===== config.mk =====
export PLATFORM = ihp-sg13g2
export DESIGN_NAME = hex_page_scheduler_flat
export DESIGN_NICKNAME = d
export VERILOG_FILES = /design/src/rtl/hex_page_scheduler_if.sv /design/src/rtl/hex_page_scheduler.sv /design/src/flat_wrapper.sv
export SDC_FILE = /design/constraint.sdc
export NUM_CORES = 1
export LEC_CHECK = 0
export BUFFER_PORTS_ARGS = -buffer_cell sg13g2_buf_2
export CAP_MARGIN = 25
export CORE_MARGIN = 20
export CORE_UTILIZATION = 45
export CTS_CLUSTER_DIAMETER = 60
export CTS_CLUSTER_SIZE = 5
export DETAILED_ROUTE_END_ITERATION = 6
export PLACE_DENSITY = 0.68
export REMOVE_ABC_BUFFERS = 1
export SLEW_MARGIN = 20
export SYNTH_ARGS = -nofsm -noshare
export SYNTH_HDL_FRONTEND = slang
export SYNTH_SLANG_ARGS = --single-unit

===== constraint.sdc =====
create_clock -name clock -period 1.4 [get_ports clock]
set_input_delay 0.21 -clock clock [delete_from_list [all_inputs] [get_ports clock]]
set_output_delay 0.21 -clock clock [all_outputs]
set_load 0.005 [all_outputs]

===== src/rtl/hex_page_scheduler_if.sv =====
// Bus bundle for the 7-segment page scheduler: eight debug source bytes,
// mode controls and the raw pushbutton in; selected page and its two bytes out.
interface hex_page_scheduler_if;
  logic [7:0] in0;
  logic [7:0] in1;
  logic [7:0] in2;
  logic [7:0] in3;
  logic [7:0] in4;
  logic [7:0] in5;
  logic [7:0] in6;
  logic [7:0] in7;
  logic       auto_en;
  logic       next_n;
  logic       hold;
  logic [1:0] page;
  logic [7:0] out0;
  logic [7:0] out1;
  logic       upd;

  // Source side: drives debug bytes and controls, observes the display bytes.
  modport master (
    output in0, in1, in2, in3, in4, in5, in6, in7,
    output auto_en, next_n, hold,
    input  page, out0, out1, upd
  );

  // Scheduler side.
  modport slave (
    input  in0, in1, in2, in3, in4, in5, in6, in7,
    input  auto_en, next_n, hold,
    output page, out0, out1, upd
  );
endinterface


===== src/rtl/hex_page_scheduler.sv =====
// Page scheduler for the 7-segment debug display. Selects one of four
// two-byte pages from eight debug sources, advancing on a dwell timer or a
// debounced active-low pushbutton, with a hold input that freezes everything
// visible. Outputs are registered one cycle behind the page register.
module hex_page_scheduler #(
  parameter int DWELL    = 50_000_000,
  parameter int DEBOUNCE = 1_000_000
) (
  input logic                  clock,
  input logic                  reset,
  hex_page_scheduler_if.slave  bus
);

  localparam int DW_W = (DWELL    > 2) ? $clog2(DWELL)    : 1;
  localparam int DB_W = (DEBOUNCE > 2) ? $clog2(DEBOUNCE) : 1;
  localparam logic [DW_W-1:0] DWELL_LAST = DW_W'(DWELL - 1);
  localparam logic [DB_W-1:0] DB_LAST    = DB_W'(DEBOUNCE - 1);

  localparam logic [1:0] P0 = 2'd0;
  localparam logic [1:0] P1 = 2'd1;
  localparam logic [1:0] P2 = 2'd2;
  localparam logic [1:0] P3 = 2'd3;

  logic            s1_q, s2_q;
  logic            db_q, db_d;
  logic [DB_W-1:0] db_cnt_q, db_cnt_d;
  logic [DW_W-1:0] dw_cnt_q, dw_cnt_d;
  logic [1:0]      page_q, page_d;
  logic [1:0]      shown_q;
  logic [7:0]      out0_q, out1_q;
  logic [7:0]      sel0, sel1;
  logic            upd_q;
  logic            db_flip, press, tick, advance;

  // Two-flop synchronizer; only s2_q is used downstream.
  always_ff @(posedge clock) begin
    if (reset) begin
      s1_q <= 1'b1;
      s2_q <= 1'b1;
    end else begin
      s1_q <= bus.next_n;
      s2_q <= s1_q;
    end
  end

  // db flips on the edge the mismatch count has reached its last value;
  // only the falling flip (button pressed) is an event.
  assign db_flip = (s2_q != db_q) && (db_cnt_q == DB_LAST);
  assign press   = db_flip && !s2_q;

  // Debounce next-state: count mismatched cycles, clear on match or on flip.
  always_comb begin
    db_d     = db_q;
    db_cnt_d = '0;
    if (s2_q != db_q) begin
      if (db_flip) begin
        db_d     = s2_q;
        db_cnt_d = '0;
      end else begin
        db_cnt_d = db_cnt_q + DB_W'(1);
      end
    end
  end

  // Debounce state registers.
  always_ff @(posedge clock) begin
    if (reset) begin
      db_q     <= 1'b1;
      db_cnt_q <= '0;
    end else begin
      db_q     <= db_d;
      db_cnt_q <= db_cnt_d;
    end
  end

  // A tick and a press in the same cycle collapse into a single advance.
  assign tick    = bus.auto_en && !bus.hold && (dw_cnt_q == DWELL_LAST);
  assign advance = !bus.hold && (tick || press);

  // Dwell next-state: idle at 0 in manual mode, frozen under hold,
  // restarted by a press so a manual advance gets a full dwell period.
  always_comb begin
    dw_cnt_d = dw_cnt_q;
    if (!bus.auto_en)      dw_cnt_d = '0;
    else if (bus.hold)     dw_cnt_d = dw_cnt_q;
    else if (press || tick) dw_cnt_d = '0;
    else                   dw_cnt_d = dw_cnt_q + DW_W'(1);
  end

  // Page state machine next-state: P0 -> P1 -> P2 -> P3 -> P0.
  always_comb begin
    page_d = page_q;
    if (advance) begin
      case (page_q)
        P0:      page_d = P1;
        P1:      page_d = P2;
        P2:      page_d = P3;
        default: page_d = P0;
      endcase
    end
  end

  // Dwell counter and page state registers.
  always_ff @(posedge clock) begin
    if (reset) begin
      dw_cnt_q <= '0;
      page_q   <= P0;
    end else begin
      dw_cnt_q <= dw_cnt_d;
      page_q   <= page_d;
    end
  end

  // Source pair selected by the registered page.
  always_comb begin
    sel0 = bus.in0;
    sel1 = bus.in1;
    case (page_q)
      P0:      begin sel0 = bus.in0; sel1 = bus.in1; end
      P1:      begin sel0 = bus.in2; sel1 = bus.in3; end
      P2:      begin sel0 = bus.in4; sel1 = bus.in5; end
      default: begin sel0 = bus.in6; sel1 = bus.in7; end
    endcase
  end

  // Output stage: reload every unheld cycle; upd flags a change of page
  // relative to the page last loaded, not a change of data.
  always_ff @(posedge clock) begin
    if (reset) begin
      out0_q  <= 8'h00;
      out1_q  <= 8'h00;
      shown_q <= P0;
      upd_q   <= 1'b0;
    end else if (!bus.hold) begin
      out0_q  <= sel0;
      out1_q  <= sel1;
      shown_q <= page_q;
      upd_q   <= (page_q != shown_q);
    end else begin
      upd_q   <= 1'b0;
    end
  end

  assign bus.page = page_q;
  assign bus.out0 = out0_q;
  assign bus.out1 = out1_q;
  assign bus.upd  = upd_q;

endmodule


===== src/flat_wrapper.sv =====
// flat-port wrapper written by rule: the top's interface ports become plain ports
module hex_page_scheduler_flat 
#(
  parameter int DWELL    = 50_000_000,
  parameter int DEBOUNCE = 1_000_000
)
  (clock, reset, bus_in0, bus_in1, bus_in2, bus_in3, bus_in4, bus_in5, bus_in6, bus_in7, bus_auto_en, bus_next_n, bus_hold, bus_page, bus_out0, bus_out1, bus_upd);
  hex_page_scheduler_if bus_i ();
  input logic clock;
  input logic reset;
  input wire logic [$bits(bus_i.in0)-1:0] bus_in0;
  input wire logic [$bits(bus_i.in1)-1:0] bus_in1;
  input wire logic [$bits(bus_i.in2)-1:0] bus_in2;
  input wire logic [$bits(bus_i.in3)-1:0] bus_in3;
  input wire logic [$bits(bus_i.in4)-1:0] bus_in4;
  input wire logic [$bits(bus_i.in5)-1:0] bus_in5;
  input wire logic [$bits(bus_i.in6)-1:0] bus_in6;
  input wire logic [$bits(bus_i.in7)-1:0] bus_in7;
  input wire logic [$bits(bus_i.auto_en)-1:0] bus_auto_en;
  input wire logic [$bits(bus_i.next_n)-1:0] bus_next_n;
  input wire logic [$bits(bus_i.hold)-1:0] bus_hold;
  output wire logic [$bits(bus_i.page)-1:0] bus_page;
  output wire logic [$bits(bus_i.out0)-1:0] bus_out0;
  output wire logic [$bits(bus_i.out1)-1:0] bus_out1;
  output wire logic [$bits(bus_i.upd)-1:0] bus_upd;
  assign bus_i.in0 = bus_in0;
  assign bus_i.in1 = bus_in1;
  assign bus_i.in2 = bus_in2;
  assign bus_i.in3 = bus_in3;
  assign bus_i.in4 = bus_in4;
  assign bus_i.in5 = bus_in5;
  assign bus_i.in6 = bus_in6;
  assign bus_i.in7 = bus_in7;
  assign bus_i.auto_en = bus_auto_en;
  assign bus_i.next_n = bus_next_n;
  assign bus_i.hold = bus_hold;
  assign bus_page = bus_i.page;
  assign bus_out0 = bus_i.out0;
  assign bus_out1 = bus_i.out1;
  assign bus_upd = bus_i.upd;
  hex_page_scheduler #(.DWELL(DWELL), .DEBOUNCE(DEBOUNCE)) u_core (.clock(clock), .reset(reset), .bus(bus_i));
endmodule

# Yosys cells after proc, flatten, opt, wreduce, memory -nomap -nowiden
# Index checks and enable logic that the tools add are counted.
dict set report word_totals {
  register_bits 70
  latch_bits 0
  ramBits 0
  mem_bits_ro 0
  input_bits 69
  output_inout_bits 19
  wordCells 37
  memories 0
}
dict set report classes {
  add_sub_neg 2
  n_mul 0
  div_mod_pow 0
  n_lt_le_gt_ge 0
  n_eq_ne 6
  n_shift 0
  mux 4
  n_bitwise 2
  n_reduce_logical 13
}
# cell count
set op_table {}
lappend op_table {{$pmux W8 S3} 2}
lappend op_table {{$add A26 B1 Y26 const B} 1}
lappend op_table {{$eq A26 B26 Y1 const B} 1}
lappend op_table {{$mux W26} 1}
lappend op_table {{$add A20 B1 Y20 const B} 1}
lappend op_table {{$eq A20 B20 Y1 const B} 1}
lappend op_table {{$pmux W2 S3} 1}
lappend op_table {{$logic_and A1 B1 Y1} 5}
lappend op_table {{$reduce_or A2 Y1} 2}
lappend op_table {{$reduce_or A3 Y1} 1}
lappend op_table {{$eq A2 B1 Y1 const B} 1}
lappend op_table {{$eq A2 B2 Y1 const B} 1}
lappend op_table {{$logic_not A1 Y1} 2}
lappend op_table {{$logic_not A2 Y1} 1}
lappend op_table {{$ne A2 B2 Y1} 1}
lappend op_table {{$not A1 Y1} 2}
lappend op_table {{$reduce_and A2 Y1} 1}
lappend op_table {{$logic_or A1 B1 Y1} 1}
lappend op_table {{$ne A1 B1 Y1} 1}

# Depth between registers and ports, before layout
# Gate-level depths: netlist of the first run.
dict set report depth {
  word_depth 5
  mapped_depth 8
}

# Worst setup path after synthesis of the first run
# OpenSTA, ideal clock, no wires.
dict set report synth_timing {
  path_type {register to register}
  startpoint {register u_core.db_cnt_q[10]}
  endpoint {register u_core.dw_cnt_q[20]}
  setup_ns 0.119
  arrival_ns 1.045
  setup_slack_ns 0.235
  stages_incl_launch_ff 9
  n_path_buf 3
  period_less_slack_ns 1.165
  cell_sequence {dfrbpq_1 > buf_8 > or4_1 > nor4_2 > nand4_1 > nand3_1 > buf_8 > buf_16 > nor2_2}
}
dict set report synth_between {
  elab_chain_cells 5
}
# element line
set synth_lines {}
lappend synth_lines {{from (decl)} hex_page_scheduler.sv:26} ;# logic [DB_W-1:0] db_cnt_q, db_cnt_d;
lappend synth_lines {{from (signal assigned)} hex_page_scheduler.sv:72} ;# db_cnt_q <= db_cnt_d;
lappend synth_lines {{$eq A20 B20 Y1} hex_page_scheduler.sv:48} ;# assign db_flip = (s2_q != db_q) && (db_cnt_q == DB_LAST);
lappend synth_lines {{$logic_and A1 B1 Y1} hex_page_scheduler.sv:48}
lappend synth_lines {{$logic_and A1 B1 Y1} hex_page_scheduler.sv:49} ;# assign press = db_flip && !s2_q;
lappend synth_lines {{$logic_or A1 B1 Y1} hex_page_scheduler.sv:86} ;# else if (press || tick) dw_cnt_d = '0;
lappend synth_lines {{$mux W26} hex_page_scheduler.sv:86}
lappend synth_lines {{to (signal assigned)} hex_page_scheduler.sv:109} ;# dw_cnt_q <= dw_cnt_d;
lappend synth_lines {{to (decl)} hex_page_scheduler.sv:27} ;# logic [DW_W-1:0] dw_cnt_q, dw_cnt_d;
# No other way between the ends.
# A chain may end at the register's enable or synchronous reset.

# Final worst setup path of the first run
dict set report layout_timing {
  startpoint {register u_core.db_cnt_q[0]}
  endpoint {register u_core.page_q[1], in the netlist u_core.bus.page[1]}
}
dict set report layout_between {
  elab_chain_cells 5
}
# element line
set layout_lines {}
lappend layout_lines {{$eq A20 B20 Y1} hex_page_scheduler.sv:48}
lappend layout_lines {{$logic_and A1 B1 Y1} hex_page_scheduler.sv:48}
lappend layout_lines {{$logic_and A1 B1 Y1} hex_page_scheduler.sv:49}
lappend layout_lines {{$logic_or A1 B1 Y1} hex_page_scheduler.sv:78} ;# assign advance = !bus.hold && (tick || press);
lappend layout_lines {{$logic_and A1 B1 Y1} hex_page_scheduler.sv:78}
lappend layout_lines {{to (signal assigned)} hex_page_scheduler.sv:110} ;# page_q <= page_d;
lappend layout_lines {{to (decl)} hex_page_scheduler.sv:28} ;# logic [1:0] page_q, page_d;
# No other way between the ends.

==> results.sh, run 1 <==
export IMPL_final_area_sq_mm=0.00898
export IMPL_worstHoldPathCells=2
export IMPL_cts_hold_fix_buffers=0
export IMPL_synth_area_leader_cell="dfrbpq_1"
export IMPL_gr_total_overflow=0
export IMPL_instances_no_fill=593
export IMPL_grt_usage_pct=6.22
export IMPL_rr_worst_depth=7
export IMPL_synthTopCellsByCount="dfrbpq_1, nand2_1, nor2_1"
export IMPL_slew_headroom_pct=87.6
export IMPL_grt_pass1_vias=3337
export IMPL_max_freq_ghz=0.753
export IMPL_clock_sinks=70
export IMPL_insertion_delay_ns=0.33
export IMPL_dp_hpwl_um=10300
export IMPL_htreeDepth=4
export IMPL_wl_um=12800
export IMPL_cts_root_buf="buf_4"
export IMPL_drtPass1Iterations=4
export IMPL_diodes=0
export IMPL_crit_arrival_ns=1.54
export IMPL_crit_required_ns=1.61
export IMPL_path_clk_slew_ns=0.03
export IMPL_area_delta_synth_final_pct=23.1
export IMPL_ys_ff_latch=70
export IMPL_max_cap_viol_count=0
export IMPL_violations="max-fanout violations"
export IMPL_drt_initial_drc_count=146
export IMPL_drt_vias_per_instance=5.19
export IMPL_ys_flop_type="dfrbpq_1"
export IMPL_setup_viol=0
export IMPL_gp_congestion=0.604
export IMPL_wl_per_cell_um=21.6
export IMPL_initial_utilization_pct=47.6
export IMPL_post_route_min_period_ns=1.33
export IMPL_status="complete, but fails checks"
export IMPL_cts_tree="done"
export IMPL_place_inst=561
export IMPL_synth_most_common_cell="dfrbpq_1"
export IMPL_core_area_sq_mm=0.0153
export IMPL_fin_worst_skew_ns=0.00505
export IMPL_synth_top_area_share_pct=47.0
export IMPL_syn_cell_area_sq_mm=0.00730
export IMPL_grt_max_degree=17
export IMPL_syn_inst=393
export IMPL_fp_dieH_um=167
export IMPL_ioPinCount=88
export IMPL_rows=32
export IMPL_tns_ns=0
export IMPL_synth_area_leaders="dfrbpq_1, mux4_1, xor2_1"
export IMPL_route_detailed_drc=0
export IMPL_yosysSeqAreaShare_pct=47.0
export IMPL_cp_max_fo=7
export IMPL_drive_gt1_share_pct=23.8
export IMPL_yosys_warnings=1
export IMPL_cts_buffers=17
export IMPL_slowest_delay_ns=0.23
export IMPL_nNetsFinal=654
export IMPL_ys_types=30
export IMPL_dpl_instance_area_sq_mm=0.00848
export IMPL_worst_pin_slew_ns=0.310
export IMPL_hp_class="input port to register"
export IMPL_worstPathCellList="nand4_1 > buf_2 > nor4_1 > nand4_1 > buf_2 > a21oi_2 > mux2_1"
export IMPL_drv_slew=0
export IMPL_finalHoldViolations=0
export IMPL_irDropWorstVdd_mv=11.8
export IMPL_cp_start_kind="register"
export IMPL_avgSynthCellArea_sq_um=18.6
export IMPL_io_buffer_count=87
export IMPL_critPathKind="register to register"
export IMPL_vias=3079
export IMPL_grt_pass1_wl_um=20300
export IMPL_die_w_um=167
export IMPL_num_tap_cells=0
export IMPL_antenna_found_initial=0
export IMPL_finalCritPeriodShare_pct=94.8
export IMPL_ant_nets=0
export IMPL_die_area_sq_mm=0.0280
export IMPL_end_kind="register"
export IMPL_cts_buffer_depth=2
export IMPL_leakage_nw=441
export IMPL_power_density_mw_per_mm2=488
export IMPL_drv_fanout=1
export IMPL_critical_path_slowest_cell="dfrbpq_1"
stage by stage:
| step | total power [mW] | worst slack [ns] | hold WS, ns | utilization, % |
|---|---|---|---|---|
| global placement | 2.96 | 0.0449 | 0.268 | 55.3 |
| floorplan | 2.84 | -0.303 | 0.263 | - |
| CTS | 4.42 | 0.0202 | 0.0359 | 58.3 |
| finish | 4.38 | 0.0722 | 0.0483 | 58.6 |
| global route | 4.53 | -0.0223 | 0.0327 | 58.6 |
| detailed placement | 2.97 | 0.0311 | 0.270 | 55.3 |
per-layer routing:
layer | vias to the layer above | share of wire (%) | wire length [um] | global-route usage [%]
Metal1 | 1740 | - | - | -
Metal2 | 1314 | 49 | 6210 | 14.3
Metal3 | 25 | 50 | 6440 | 10.9
Metal4 | 0 | 1.0 | 128 | 0
Metal5 | - | 0 | 0 | 0
cells in the final DEF (no fill, tap or decap):
master | Yosys | layout
tiehi | 1 | 70
nor2_1 | 29 | 29
nand3_1 | 20 | 20
buf_4 | 9 | 2
or4_1 | 3 | 3
nor4_1 | 11 | 11
and2_1 | 6 | 6
mux2_1 | 2 | 2
xnor2_1 | 21 | 21
nor3_1 | 9 | 9
nand4_1 | 19 | 19
nand2_2 | 0 | 1
a21oi_2 | 1 | 1
o21ai_1 | 1 | 1
xor2_1 | 24 | 24
buf_2 | 6 | 95
inv_1 | 11 | 21
nor2_2 | 21 | 21
dfrbpq_1 | 70 | 70
nor2b_1 | 7 | 7
buf_8 | 6 | 19
buf_1 | 9 | 37
a21oi_1 | 20 | 20
nand2_1 | 33 | 32
nor4_2 | 2 | 2
and3_1 | 6 | 6
nand2b_1 | 22 | 22
and4_1 | 2 | 2
mux4_1 | 16 | 16
or2_1 | 4 | 4
worst max-delay path: cells and delay by family (launching register included):
kind | cells | cell delay (ns)
compound gates | 1 | 0.09
buf+inv | 2 | 0.27
flops | 1 | 0.23
mux | 1 | 0.17
simple gates | 3 | 0.45
cell type report:
cell class	count	area, sq um
Tie cell	70	508
Clock buffer	17	392
Timing Repair Buffer	136	1220
Inverter	11	59.9
Sequential cell	70	3430
Clock inverter	10	54.4
Multi-Input combinational cell	279	3320
Fill cell	824	6350
flip-flops by register name, summed over array words and instances (netlist names):
register	cells
u_core.db_cnt_q	20
u_core.dw_cnt_q	26
u_core.bus.page	2
u_core.bus.out0	8
u_core.db_q	1
u_core.bus.upd	1
u_core.shown_q	2
u_core.s2_q	1
u_core.bus.out1	8
u_core.s1_q	1
cells by family (layout without fill, tap and decap cells):
group / after synthesis / count (layout) / synth area share (%)
other: 1 / 70 / 0.0995
AOI/OAI and AO/OA: 22 / 22 / 2.81
buffers and inverters: 43 / 174 / 7.43
DFF: 70 / 70 / 47.0
muxes: 18 / 18 / 8.85
and+or+nand+nor: 194 / 194 / 24.9
xor gates and xnor gates: 45 / 45 / 8.95
path summary, 6_finish.rpt:
path / start / endpoint / slack, ns
setup / recovery: u_core.db_cnt_q[0] / u_core.bus.page[1] / 0.07
hold / removal: bus_next_n / u_core.s1_q / 0.05
setup reg to reg: u_core.db_cnt_q[0] / u_core.bus.page[1] / 0.07
hold reg to reg: u_core.s1_q / u_core.s2_q / 0.28
power breakdown:
group	switching (mW)	total (mW)	internal [mW]
registers	0.00971	2.74	2.73
clock network	0.555	1.44	0.881
logic	0.0965	0.210	0.113
total	0.662	4.38	3.72
repair_timing:
| item | in CTS | in global routing |
|---|---|---|
| hold endpoints to repair | 0 | 0 |
| resized for setup | 0 | 2 |
| endpoints found under the setup margin | 0 | 33 |
| setup buffers | 0 | 5 |
No activity file was read; power rests on OpenSTA's default activity.
==> inputs of run 2 (changes only) <==
ABC_AREA = 1   (was default)
CORE_UTILIZATION = 50   (was 45)
PLACE_DENSITY = 0.76   (was 0.68)
==> run 2 against run 1 <==
The flow finishes with violations (max-fanout violations, negative setup slack). Register-to-register slack worse by 0.24 ns. Maximum frequency is 15% lower. Via count increased by 20%. Cell area is 1.5% higher. Power is 0.40% higher. First-iteration DRC count up 30%. Wire length up 14%. Count of clock-buffer cells in the layout unchanged. Critical path type unchanged. Highest routed layer unchanged.
==> results.sh, run 2 <==
export IMPL_finalCritPeriodShare_pct=112
export IMPL_diodes=0
export IMPL_post_route_min_period_ns=1.56
export IMPL_slew_headroom_pct=88.7
export IMPL_ys_ff_latch=70
export IMPL_path_buf_inv=3
export IMPL_route_detailed_drc=0
export IMPL_wl_metal3_um=5470
export IMPL_critPathKind="register to register"
export IMPL_status="complete, but fails checks"
export IMPL_crit_arrival_ns=1.77
export IMPL_dp_worst_setup_slack_ns=-0.144
export IMPL_grt_usage_pct=8.07
export IMPL_num_tap_cells=0
export IMPL_drive_gt1_share_pct=25.2
export IMPL_drv_fanout=1
export IMPL_synthTopCellsByCount="dfrbpq_1, nor2_1, inv_1"
export IMPL_wl_um=14600
export IMPL_grt_pass1_vias=3574
export IMPL_grt_pass1_wl_um=21800
export IMPL_syn_cell_area_sq_mm=0.00642
export IMPL_end_kind="register"
export IMPL_leakage_nw=250
export IMPL_critPathTopFamily="simple AND/OR/NAND/NOR gates"
export IMPL_largestRegisters="u_core.dw_cnt_q (26), u_core.db_cnt_q (20)"
export IMPL_crit_required_ns=1.60
export IMPL_finalHoldViolations=0
export IMPL_synth_top_area_share_pct=53.4
export IMPL_violations="max-fanout violations, negative setup slack"
export IMPL_max_freq_ghz=0.640
export IMPL_irDropWorstVdd_mv=7.82
export IMPL_core_area_sq_mm=0.0124
export IMPL_syn_inst=419
export IMPL_drt_initial_drc_count=190
export IMPL_worstPathCellList="nand2_2 > nor3_2 > nand4_1 > buf_4 > nor3_2 > nand4_1 > nor3_2 > buf_1 > buf_2 > a21oi_2 > nor3_2"
export IMPL_drv_slew=0
export IMPL_layout_common_cells="buf_2, buf_1, tiehi"
export IMPL_synth_area_leaders="dfrbpq_1, nor2_1, nor3_1"
export IMPL_cts_tree="done"
export IMPL_critPathMostFrequentCell="nor3_2"
export IMPL_grt_max_degree=17
export IMPL_yosysSeqAreaShare_pct=53.4
export IMPL_regMostFlops="u_core.dw_cnt_q"
export IMPL_worst_pin_slew_ns=0.282
export IMPL_insertion_delay_ns=0.33
export IMPL_critical_path_slowest_cell="dfrbpq_2"
export IMPL_cts_root_buf="buf_4"
export IMPL_htreeDepth=4
export IMPL_io_buffer_count=87
export IMPL_drt_vias_per_instance=5.39
export IMPL_rows=29
export IMPL_avgSynthCellArea_sq_um=15.3
export IMPL_ant_nets=0
export IMPL_initial_utilization_pct=51.9
export IMPL_slowest_delay_ns=0.19
export IMPL_top_layer_used="Metal4"
export IMPL_drt_metal2_wl_um=8350
export IMPL_die_w_um=153
export IMPL_cp_start_kind="register"
export IMPL_fin_worst_skew_ns=0.00296
export IMPL_wl_metal4_um=743
export IMPL_power_density_mw_per_mm2=483
export IMPL_largest_reg_flops=26
export IMPL_antenna_found_initial=0
export IMPL_cp_max_fo=4
export IMPL_max_cap_viol_count=0
export IMPL_cts_buffers=17
export IMPL_hp_class="input port to register"
export IMPL_n_fill_cell=598
export IMPL_cts_hold_fix_buffers=0
export IMPL_yosys_warnings=1
export IMPL_area_delta_synth_final_pct=41.9
export IMPL_report_power_total_mw=4.40
export IMPL_gp_congestion=0.569
export IMPL_drtPass1Iterations=4
export IMPL_ioPinCount=88
export IMPL_ys_types=23
export IMPL_die_area_sq_mm=0.0235
export IMPL_grt_setup_unrepaired="true"
export IMPL_fp_dieH_um=153
export IMPL_clock_sinks=70
export IMPL_dp_hpwl_um=11000
export IMPL_setup_viol=30
export IMPL_layout_commonest_cell="buf_2"
export IMPL_synth_area_leader_cell="dfrbpq_1"
export IMPL_instances_no_fill=686
export IMPL_synth_most_common_cell="dfrbpq_1"
export IMPL_ys_flop_type="dfrbpq_1"
export IMPL_path_clk_slew_ns=0.03
export IMPL_fin_ws_ns=-0.163
export IMPL_place_inst=623
export IMPL_vias=3698
export IMPL_nNetsFinal=747
export IMPL_cts_buffer_depth=2
export IMPL_gr_total_overflow=0
export IMPL_wl_per_cell_um=21.2
run 2: cell count changes in the layout (fill, tap and decap cells not counted), moves of 18 or more:
cell	previous run	this run
nand2b_1	22	4
nor3_1	9	32
nor2_1	29	50
inv_1	21	52
buf_1	37	84
xnor2_1	21	3
a22oi_1	0	24
o21ai_1	1	25
xor2_1	24	1
run 2: where the power goes:
part / switching (mW) / total [mW] / internal, mW
Combinational: 0.108 / 0.219 / 0.111
Sequential: 0.0130 / 2.75 / 2.74
Clock: 0.550 / 1.43 / 0.881
Total: 0.671 / 4.40 / 3.73
run 2: area by class of cell:
type / instances / area (sq um) / share of cell area (%)
clock buffer: 17 / 392 / 4.30
clock inverter: 10 / 54.4 / 0.597
inverter: 48 / 279 / 3.07
multi-input combinational: 286 / 2810 / 30.8
sequential: 70 / 3440 / 37.8
tie: 70 / 508 / 5.57
timing repair buffer: 185 / 1630 / 17.9
run 2: kinds of logic after synthesis:
| logic type | after synthesis | synth area share (%) |
|---|---|---|
| AO/OA/AOI/OAI | 88 | 13.4 |
| AND/OR/NAND/NOR | 194 | 26.5 |
| XOR/XNOR | 4 | 0.904 |
| other | 1 | 0.113 |
| flip-flops | 70 | 53.4 |
| buffers and inverters | 62 | 5.65 |
run 2: what timing repair did:
action / CTS / global route
resized for setup: 7 / 59
endpoints found under the hold margin: 0 / 0
setup buffers: 18 / 25
setup endpoints to repair: 27 / 46
pin swaps: 5 / 21
run 2: per-layer routing:
metal | track usage (%) | vias up
Metal1 | - | 1947
Metal2 | 22.3 | 1636
Metal5 | 0 | -
Metal4 | 0.0777 | 0
Metal3 | 11.3 | 115
run 2: worst register-to-register path, stage delays in order (launching register included):
cell and delay [ns]:
dfrbpq_2 0.19, nand2_2 0.06, nor3_2 0.13, nand4_1 0.15, buf_4 0.12, nor3_2 0.09
nand4_1 0.19, nor3_2 0.18, buf_1 0.11, buf_2 0.09, a21oi_2 0.06, nor3_2 0.08
run 2: path summary, 6_finish.rpt:
check / from / to / slack, ns / cells after the start
worst max-delay path: u_core.dw_cnt_q[3] / u_core.dw_cnt_q[22] / -0.16 / 11
worst min register to register: u_core.s1_q / u_core.s2_q / 0.27 / 1
worst min-delay path: bus_next_n / u_core.s1_q / 0.05 / 2
worst max register to register: u_core.dw_cnt_q[3] / u_core.dw_cnt_q[22] / -0.16 / 11
run 2: metrics by stage:
step	hold slack, ns	cell area [sq um]	util, %	TNS (ns)
2_1_floorplan	0.253	6820	-	-1.04
3_3_place_gp	0.256	8080	65.3	-0.390
3_5_place_dp	0.259	8080	65.3	-1.33
4_1_cts	0.0416	8690	70.2	-0.323
5_1_grt	0.0254	9120	73.7	-6.23
6_report	0.0536	9120	73.7	-1.79
==> inputs of run 3 (changes only) <==
==> constraint.sdc (replaced) <==
create_clock -name clock -period 1.4 [get_ports clock]
set_input_delay 0.28 -clock clock [delete_from_list [all_inputs] [get_ports clock]]
set_output_delay 0.28 -clock clock [all_outputs]
set_load 0.005 [all_outputs]
==> run 3 against run 2 <==
Via count increased by 1.4%. Count of clock-buffer cells in the layout unchanged. Cell count increased by 2.2%. Power about the same. Largest power group unchanged. Cell area increased by 1.7%. Flip-flop and latch count unchanged. Hold slack improved by 0.057 ns. Critical path type unchanged. The flow still finishes with violations (max-fanout violations, negative setup slack). Critical path depth increased by 9. Clock skew increased by 0.0012 ns. Clock power about the same. Non-clock buffer count increased by 15.
==> results.sh, run 3 (synthesis gave the netlist of run 2 again) <==
export IMPL_antenna_found_initial=0
export IMPL_ant_nets=0
export IMPL_ioPinCount=88
export IMPL_largestRegisters="u_core.dw_cnt_q (26), u_core.db_cnt_q (20)"
export IMPL_drive_gt1_share_pct=27.7
export IMPL_rr_worst_depth=20
export IMPL_cts_hold_fix_buffers=0
export IMPL_critPathKind="register to register"
export IMPL_reg2reg_to="u_core.db_cnt_q[2]"
export IMPL_io_buffer_count=87
export IMPL_hp_class="input port to register"
export IMPL_crit_arrival_ns=1.77
export IMPL_fp_dieH_um=153
export IMPL_grt_usage_pct=8.12
export IMPL_violations="max-fanout violations, negative setup slack"
export IMPL_clock_sinks=70
export IMPL_report_power_total_mw=4.40
export IMPL_wl_metal4_um=690
export IMPL_drt_metal2_wl_um=8760
export IMPL_slew_headroom_pct=89.5
export IMPL_power_density_mw_per_mm2=475
export IMPL_cts_tree="done"
export IMPL_gp_congestion=0.568
export IMPL_cts_buffers=17
export IMPL_crit_required_ns=1.59
export IMPL_drt_vias_per_instance=5.35
export IMPL_finalHoldViolations=0
export IMPL_path_clk_slew_ns=0.03
export IMPL_fin_ws_ns=-0.172
export IMPL_diodes=0
export IMPL_leakage_nw=246
export IMPL_wl_per_cell_um=21.1
export IMPL_cts_buffer_depth=2
export IMPL_finalCritPeriodShare_pct=112
export IMPL_vias=3748
export IMPL_largest_reg_flops=26
export IMPL_max_freq_ghz=0.636
export IMPL_cts_root_buf="buf_4"
export IMPL_drv_slew=0
export IMPL_n_fill_cell=572
export IMPL_cp_max_fo=3
export IMPL_end_kind="register"
export IMPL_initial_utilization_pct=51.9
export IMPL_rows=29
export IMPL_post_route_min_period_ns=1.57
export IMPL_reg2reg_slack_ns=-0.17
export IMPL_die_area_sq_mm=0.0235
export IMPL_status="complete, but fails checks"
export IMPL_grt_max_degree=17
export IMPL_insertion_delay_ns=0.33
export IMPL_drv_fanout=1
export IMPL_min_from="bus_next_n"
export IMPL_fin_worst_skew_ns=0.00414
export IMPL_drt_initial_drc_count=251
export IMPL_setup_viol=17
export IMPL_max_cap_viol_count=0
export IMPL_htreeDepth=4
export IMPL_wl_metal3_um=5330
export IMPL_layout_common_cells="buf_2, buf_1, tiehi"
export IMPL_area_delta_synth_final_pct=44.3
export IMPL_place_inst=613
export IMPL_hold_ws_ns=0.111
export IMPL_num_tap_cells=0
export IMPL_core_area_sq_mm=0.0124
export IMPL_worstHoldPathCells=2
export IMPL_route_detailed_drc=0
export IMPL_r2r_start="u_core.db_cnt_q[1]"
export IMPL_whs_endpoint="u_core.s1_q"
export IMPL_dp_hpwl_um=10400
export IMPL_grt_setup_unrepaired="true"
export IMPL_instances_no_fill=701
export IMPL_tns_ns=-1.54
export IMPL_gr_total_overflow=0
export IMPL_grt_pass1_vias=3682
export IMPL_drtPass1Iterations=4
export IMPL_layout_commonest_cell="buf_2"
export IMPL_cp_start_kind="register"
export IMPL_die_w_um=153
export IMPL_grt_pass1_wl_um=22200
export IMPL_nNetsFinal=762
export IMPL_regMostFlops="u_core.dw_cnt_q"
export IMPL_worst_pin_slew_ns=0.264
export IMPL_wl_um=14800
export IMPL_irDropWorstVdd_mv=5.54
[run 3: cell count changes in the layout (fill, tap and decap cells not counted), moves of 4 or more]
cell    before  now
buf_2       93  106
inv_2        4    8
buf_1       84   88
nor2_1      50   43
nor3_2      16   20
nor3_1      32   28
nor2_2       6   13
[run 3: worst max-delay path, cell delays in order (launching register included)]
cell and delay, ns:
dfrbpq_2 0.20, nand2_2 0.07, buf_1 0.07, buf_1 0.06, buf_1 0.06, buf_1 0.06, buf_1 0.06, buf_1 0.06
buf_1 0.06, buf_1 0.06, buf_1 0.06, buf_1 0.07, buf_1 0.06, buf_1 0.06, buf_1 0.06, buf_1 0.06
buf_1 0.06, buf_1 0.07, inv_2 0.05, nor2_2 0.04, nor3_2 0.09
[run 3: stage by stage]
| stage | setup slack [ns] | utilization, % | instance area [sq um] |
|---|---|---|---|
| after floorplan | -0.110 | - | 6820 |
| final | -0.172 | 74.9 | 9270 |
| after detailed placement | -0.0795 | 64.9 | 8020 |
| after CTS | -0.0409 | 70.9 | 8760 |
| after global placement | -0.0391 | 64.9 | 8020 |
| after global routing | -0.306 | 74.9 | 9270 |
[run 3: area by class of cell]
type / instances / area, sq um / area share, %
clock inverters: 10 / 54.4 / 0.587
repair buffers: 200 / 1740 / 18.8
clock buffers: 17 / 392 / 4.23
tie cells: 70 / 508 / 5.48
flip-flops and latches: 70 / 3440 / 37.1
multi-input cells: 286 / 2850 / 30.7
inverters: 48 / 281 / 3.04
[run 3: worst max path at each step]
stage / start / end / slack [ns]
global route: u_core.db_cnt_q[1] / u_core.db_cnt_q[2] / -0.31
global placement: bus_hold / u_core.dw_cnt_q[25] / -0.04
floorplan: u_core.dw_cnt_q[1] / u_core.dw_cnt_q[25] / -0.11
CTS: u_core.dw_cnt_q[1] / u_core.dw_cnt_q[25] / -0.04
detailed placement: u_core.db_cnt_q[1] / u_core.db_cnt_q[18] / -0.08
finish: u_core.db_cnt_q[1] / u_core.db_cnt_q[2] / -0.17
[run 3: what timing repair did]
item                                   4_1_cts  5_1_grt
setup endpoints to repair                   31       49
pin swaps                                    4       23
setup buffers                               33       44
endpoints found under the hold margin        0        0
resized for setup                           14       68
[run 3: report_power, final]
| part | internal (mW) | total, mW | switching, mW |
|---|---|---|---|
| Combinational | 0.113 | 0.220 | 0.106 |
| Sequential | 2.74 | 2.75 | 0.0137 |
| Clock | 0.881 | 1.43 | 0.550 |
[run 3: per-layer routing]
layer	part of all wire (%)	GRT usage (%)
Metal2	59	22.4
Metal3	36	11.4
Metal4	4.7	0.0388
Metal5	0	0
